### config.mk
export PLATFORM = asap7
export DESIGN_NAME = tile_scanout
export DESIGN_NICKNAME = d
export VERILOG_FILES = /design/src/rtl/tile_scanout.sv
export SDC_FILE = /design/constraint.sdc
export NUM_CORES = 1
export LEC_CHECK = 0
export BUFFER_PORTS_ARGS = -buffer_cell BUFx4_ASAP7_75t_R
export CAP_MARGIN = 10
export CORE_MARGIN = 1
export CORE_UTILIZATION = 50
export CORNER = WC
export CTS_CLUSTER_SIZE = 30
export DETAILED_ROUTE_END_ITERATION = 16
export PLACE_DENSITY_LB_ADDON = 0.25
export SYNTH_ARGS = -nofsm -noshare
export SYNTH_HDL_FRONTEND = slang
export SYNTH_SLANG_ARGS = --single-unit
### constraint.sdc
# times in ps, capacitances in fF
create_clock -name clk -period 1170 [get_ports clk]
set_input_delay 117 -clock clk [delete_from_list [all_inputs] [get_ports clk]]
set_output_delay 117 -clock clk [all_outputs]
set_load 2 [all_outputs]
### src/rtl/tile_scanout.sv
// Streams an 8x8 tile buffer out as a valid/ready pixel stream with absolute screen
// coordinates; a 3-entry FIFO absorbs the buffer read latency and downstream stalls.
module tile_scanout #(
    parameter int COL_BITS = 7,
    parameter int ROW_BITS = 7,
    parameter int PIX_W    = 24
) (
    input  logic                clk,
    input  logic                rst_n,
    input  logic                start,
    input  logic [COL_BITS-1:0] tile_col,
    input  logic [ROW_BITS-1:0] tile_row,
    output logic                busy,
    output logic                done,
    output logic [2:0]          rd_y,
    output logic [2:0]          rd_x,
    output logic                rd_en,
    input  logic [PIX_W-1:0]    rd_data,
    output logic                out_valid,
    input  logic                out_ready,
    output logic [PIX_W-1:0]    out_pix,
    output logic [COL_BITS+2:0] out_x,
    output logic [ROW_BITS+2:0] out_y,
    output logic                out_last
);

    typedef enum logic [1:0] {
        S_IDLE,
        S_READ,
        S_DRAIN
    } state_e;

    state_e              state_q;
    logic [5:0]          idx_q;
    logic [5:0]          addr_q;
    logic [COL_BITS-1:0] col_q;
    logic [ROW_BITS-1:0] row_q;
    logic                busy_q;
    logic                done_q;
    logic                inflight_q;

    logic [PIX_W-1:0]    pix_mem [3];
    logic [5:0]          yx_mem  [3];
    logic [1:0]          wr_ptr_q;
    logic [1:0]          rd_ptr_q;
    logic [1:0]          count_q;

    logic                push;
    logic                pop;
    logic                head_last;
    logic [5:0]          head_yx;

    function automatic logic [1:0] ptr_inc(input logic [1:0] p);
        return (p == 2'd2) ? 2'd0 : p + 2'd1;
    endfunction

    // A read is only issued when a FIFO slot is guaranteed for its data next cycle.
    assign rd_en     = (state_q == S_READ) &&
                       (({1'b0, count_q} + {2'b00, inflight_q}) <= 3'd2);
    assign push      = inflight_q;
    assign out_valid = (count_q != 2'd0);
    assign pop       = out_valid && out_ready;
    assign head_yx   = yx_mem[rd_ptr_q];
    assign head_last = out_valid && (head_yx == 6'h3F);

    assign rd_y      = rd_en ? idx_q[5:3] : addr_q[5:3];
    assign rd_x      = rd_en ? idx_q[2:0] : addr_q[2:0];
    assign busy      = busy_q;
    assign done      = done_q;

    assign out_pix   = out_valid ? pix_mem[rd_ptr_q] : '0;
    assign out_x     = out_valid ? {col_q, head_yx[2:0]} : '0;
    assign out_y     = out_valid ? {row_q, head_yx[5:3]} : '0;
    assign out_last  = head_last;

    // NOTE: sequential state uses non-blocking assignments so every register samples
    // pre-edge values regardless of block ordering.
    always_ff @(posedge clk or negedge rst_n) begin
        if (!rst_n) begin
            state_q <= S_IDLE;
            idx_q   <= '0;
            addr_q  <= '0;
            col_q   <= '0;
            row_q   <= '0;
            busy_q  <= 1'b0;
            done_q  <= 1'b0;
        end else begin
            done_q <= 1'b0;
            unique case (state_q)
                S_IDLE: begin
                    if (start) begin
                        col_q   <= tile_col;
                        row_q   <= tile_row;
                        idx_q   <= '0;
                        busy_q  <= 1'b1;
                        state_q <= S_READ;
                    end
                end
                S_READ: begin
                    if (rd_en) begin
                        addr_q <= idx_q;
                        idx_q  <= idx_q + 6'd1;
                        if (idx_q == 6'd63) begin
                            state_q <= S_DRAIN;
                        end
                    end
                end
                S_DRAIN: begin
                    if (pop && head_last) begin
                        busy_q  <= 1'b0;
                        done_q  <= 1'b1;
                        state_q <= S_IDLE;
                    end
                end
                default: state_q <= S_IDLE;
            endcase
        end
    end

    always_ff @(posedge clk or negedge rst_n) begin
        if (!rst_n) begin
            inflight_q <= 1'b0;
            wr_ptr_q   <= '0;
            rd_ptr_q   <= '0;
            count_q    <= '0;
        end else begin
            inflight_q <= rd_en;
            if (push) begin
                wr_ptr_q <= ptr_inc(wr_ptr_q);
            end
            if (pop) begin
                rd_ptr_q <= ptr_inc(rd_ptr_q);
            end
            unique case ({push, pop})
                2'b10:   count_q <= count_q + 2'd1;
                2'b01:   count_q <= count_q - 2'd1;
                default: count_q <= count_q;
            endcase
        end
    end

    // NOTE: FIFO storage has no reset; the stream outputs are masked while empty, so
    // stale entries are never observable.
    always_ff @(posedge clk) begin
        if (push) begin
            pix_mem[wr_ptr_q] <= rd_data;
            yx_mem[wr_ptr_q]  <= addr_q;
        end
    end

endmodule

==> out/qor.txt <==
outcome = finished, final reports clean
total gr overflow = 0
via count of the first global-routing pass = 5246
Synth async-reset ratio = 0.291
part of the Yosys area used for sequential elements = 0.482
pin count of the biggest net entering global routing = 48
LEAKAGE = 1100 nW
simple-gate share of the synthesized area = 0.204
total number of nets in the final design = 733
WP buf/inv = 2
period utilisation layout = 0.613
total area of multi-input combinational cells = 38.5 sq um
share of layout cells above drive strength 1 = 0.368
P_int = 0.000441 W
pin slew with the least headroom to its limit = 253 ps
core region area = 163 sq um
delay of the slowest cell on the worst path = 132 ps
minimum setup slack among reg-to-reg paths = 607 ps
main flop type after synthesis = DFFHQNx1
area occupied by registers = 40.3 sq um
accumulated negative setup slack = 0 ps
first-pass GRT wire length = 2530 um
number of levels the H-tree was split into = 4
worst endpoint required time = 1053 ps
warnings from Yosys = 1
critical-path cell list = AO21x1 -> NAND2x1 -> INVx1 -> AND2x2 -> AOI21x1 -> BUFx4
area added between synthesis and finish = 20.1%
detailed router's first-iteration violation count = 108
Slew Limit Fails = 0
switching power summed over all nets = 0.000224 W
post-CTS sizing = 0
Power Dens Cells = 6630 mW/mm^2
Synth Instances = 580
endpoint class of the critical path = output pin
number of maximum-capacitance violations = 0
Inserted Clock Buffers = 17
Clock Latency Late Sink = 122 ps
fillers = 800
number of antenna-violating nets in the routed design = 0
CP max stage cell = DFFASRHQNx1
clock transition time at the flip-flop clock pins of the worst setup and hold paths = 22 ps
Std-Cell Rows = 47
CTS tree = done
vias after detailed routing = 5523
Sink Count = 127
RR Endpoint = pix_mem[2][18]
vertical die dimension = 14.9 um
nature of the critical path startpoint = flip-flop
count of final setup violators = 0
Critical Path End = rd_y[1]
HP Class = input port to async pin
dpl hpwl = 1030 um
die area = 223 sq um
arrival time at the worst endpoint = 601 ps
largest family of logic cells by synthesized area = compound AO/OA/AOI/OAI gates
crit path launch = inflight_q
number of detailed-route iterations in the first pass = 2
Synth Cell Area = 83.6 sq um
Clock Tree Buf Depth = 2
number of endpoints with negative hold slack in the final report = 0
Compound-Gate Fraction of Synth Area = 0.250
reg2reg path depth = 5
chip width = 14.9 um
number of synthesized register bits = 127
gpl congestion = 0.549
Max Clock Freq = 1390 MHz
adder-cell share of the synthesized area = 0
via count normalized by instance count = 6.92
Ports = 97
global router's overall resource usage = 0.0877
post-layout min period = 718 ps
Setup Crit Path Kind = flip-flop to output pin
R2R Path Start = inflight_q
dominant delay contributor by cell family on the critical path = simple AND/OR/NAND/NOR gates
synthesized area per cell = 0.144 sq um
Inserted Diodes = 0
buffer count from post-CTS setup fixing = 0
largest clock skew in the final design = 7.96 ps
root cell of the clock tree = BUFx4
drt wl/cell = 1.95 um
portion of total power attributed to sequential cells = 0.347
initial core utilization = 0.513
Worst slew margin = 0.210
worst voltage drop across the vdd grid = 1.71 mV
Sw Share = 0.336
Netlist cell types = 30
worst-path fanout max = 13
setup repair after global routing missed its margin = no
worst hold slack after final layout = 19.9 ps
wire length reported by the detailed router = 1560 um
Port Buf Inserts = 96
Remaining DRCs = 0
portion of total power attributed to combinational logic = 0.473
Stages on worst setup path = 6
count of hold-fix buffers inserted at cts = 0
clock group share of total power = 0.180
xor-xnor portion of the synthesized cell area = 0.00575
-- worst register-to-register path, stage delays in order (launching register included) --
cell and delay [ps]:
DFFASRHQNx1 132, INVx1 51, AND3x1 119, BUFx3 135
NOR2x1 73, AO21x1 42
-- layer usage --
metal,vias up,global-route usage,wire length (um)
M2,3027,0.198,615
M3,302,0.165,737
M6,0,0,0
M4,55,0.0411,159
M7,-,0,0
M1,2139,-,-
M5,0,0.0274,45
-- worst min-delay path by stage --
stage | slack [ps] | end | from
4_1_cts | 18 | col_q[5] | rst_n
2_1_floorplan | 74 | yx_mem[0][5] | yx_mem[0][5]
6_report | 20 | col_q[0] | rst_n
5_1_grt | 17 | col_q[1] | rst_n
3_5_place_dp | 76 | yx_mem[0][4] | yx_mem[0][4]
3_3_place_gp | 76 | yx_mem[0][4] | yx_mem[0][4]
-- area by class of cell --
cell class / count / area share
Clock inverter: 4 / 0.00319
Tap cell: 94 / 0.0273
Clock buffer: 28 / 0.0565
Timing Repair Buffer: 102 / 0.102
Multi-Input combinational cell: 383 / 0.383
Tie cell: 37 / 0.0161
Inverter: 23 / 0.0106
Sequential cell: 127 / 0.401
-- synth_stat cells, types with 21 or more instances --
| library cell | number | area share |
|---|---|---|
| OR2x2 | 25 | 0.026 |
| AOI211x1 | 24 | 0.050 |
| AO21x1 | 73 | 0.076 |
| OA211x2 | 31 | 0.043 |
| AND2x2 | 24 | 0.025 |
| INVx1 | 21 | 0.011 |
| OA21x2 | 35 | 0.043 |
| DFFASRHQNx1 | 37 | 0.17 |
| DFFHQNx1 | 90 | 0.31 |
| NAND2x1 | 42 | 0.044 |
| BUFx2 | 42 | 0.037 |
| NOR2x1 | 78 | 0.082 |
-- through the flow --
step	worst slack, ps	instances	util	total power (W)	instance area (sq um)
3_5_place_dp	582	766	0.579	0.000550	94.4
3_3_place_gp	586	766	0.579	0.000546	94.4
4_1_cts	448	798	0.616	0.000670	100
6_report	452	798	0.616	0.000666	100
2_1_floorplan	691	616	-	0.000476	85.2
5_1_grt	422	798	0.616	0.000691	100
-- cell usage in the layout (no fill, tap or decap) --
| cell | count |
|---|---|
| BUFx24 | 2 |
| OR4x1 | 3 |
| BUFx2 | 5 |
| OA211x2 | 31 |
| BUFx3 | 2 |
| BUFx10 | 21 |
| BUFx4f | 2 |
| INVx2 | 2 |
| AO31x2 | 1 |
| DFFASRHQNx1 | 37 |
| INVx5 | 1 |
| AND2x2 | 24 |
| INVx3 | 4 |
| AND5x2 | 1 |
| NOR2x1 | 78 |
| XOR2x2 | 1 |
| XNOR2x2 | 2 |
| OA21x2 | 35 |
| AND2x4 | 1 |
| AO32x1 | 1 |
| DFFHQNx1 | 90 |
| OR2x2 | 25 |
| OR3x1 | 7 |
| INVx1 | 20 |
| BUFx4 | 98 |
| OAI21x1 | 4 |
| AND3x1 | 8 |
| AOI211x1 | 24 |
| NAND2x1 | 42 |
| AO21x1 | 73 |
| AND4x1 | 1 |
| TIEHIx1 | 37 |
| NAND2x2 | 1 |
| AOI21x1 | 20 |
-- state kept, by name (all words and copies together), names as in the netlist --
signal and cells:
pix_mem 72, yx_mem 18, col_q 7, row_q 7, addr_q 6, idx_q 6, count_q 2, rd_ptr_q 2
state_q 2, wr_ptr_q 2, busy 1, done 1, inflight_q 1
-- power by group through the flow --
| stage | Combinational, W | Sequential, W | Clock [W] |
|---|---|---|---|
| floorplan | 0.000248 | 0.000228 | 0 |
| global placement | 0.000313 | 0.000233 | 0 |
| detailed placement | 0.000317 | 0.000234 | 0 |
| CTS | 0.000318 | 0.000231 | 0.000121 |
| global route | 0.000332 | 0.000234 | 0.000124 |
| finish | 0.000315 | 0.000231 | 0.000120 |
-- logic make-up (layout without fill, tap and decap cells) --
family                    after synthesis  count (layout)
buffers and inverters                  69             157
AOI/OAI and AO/OA                     189             189
DFF                                   127             127
xor gates and xnor gates                3               3
other                                   1              37
and+or+nand+nor                       191             191
No activity file was read; power rests on OpenSTA's default activity.
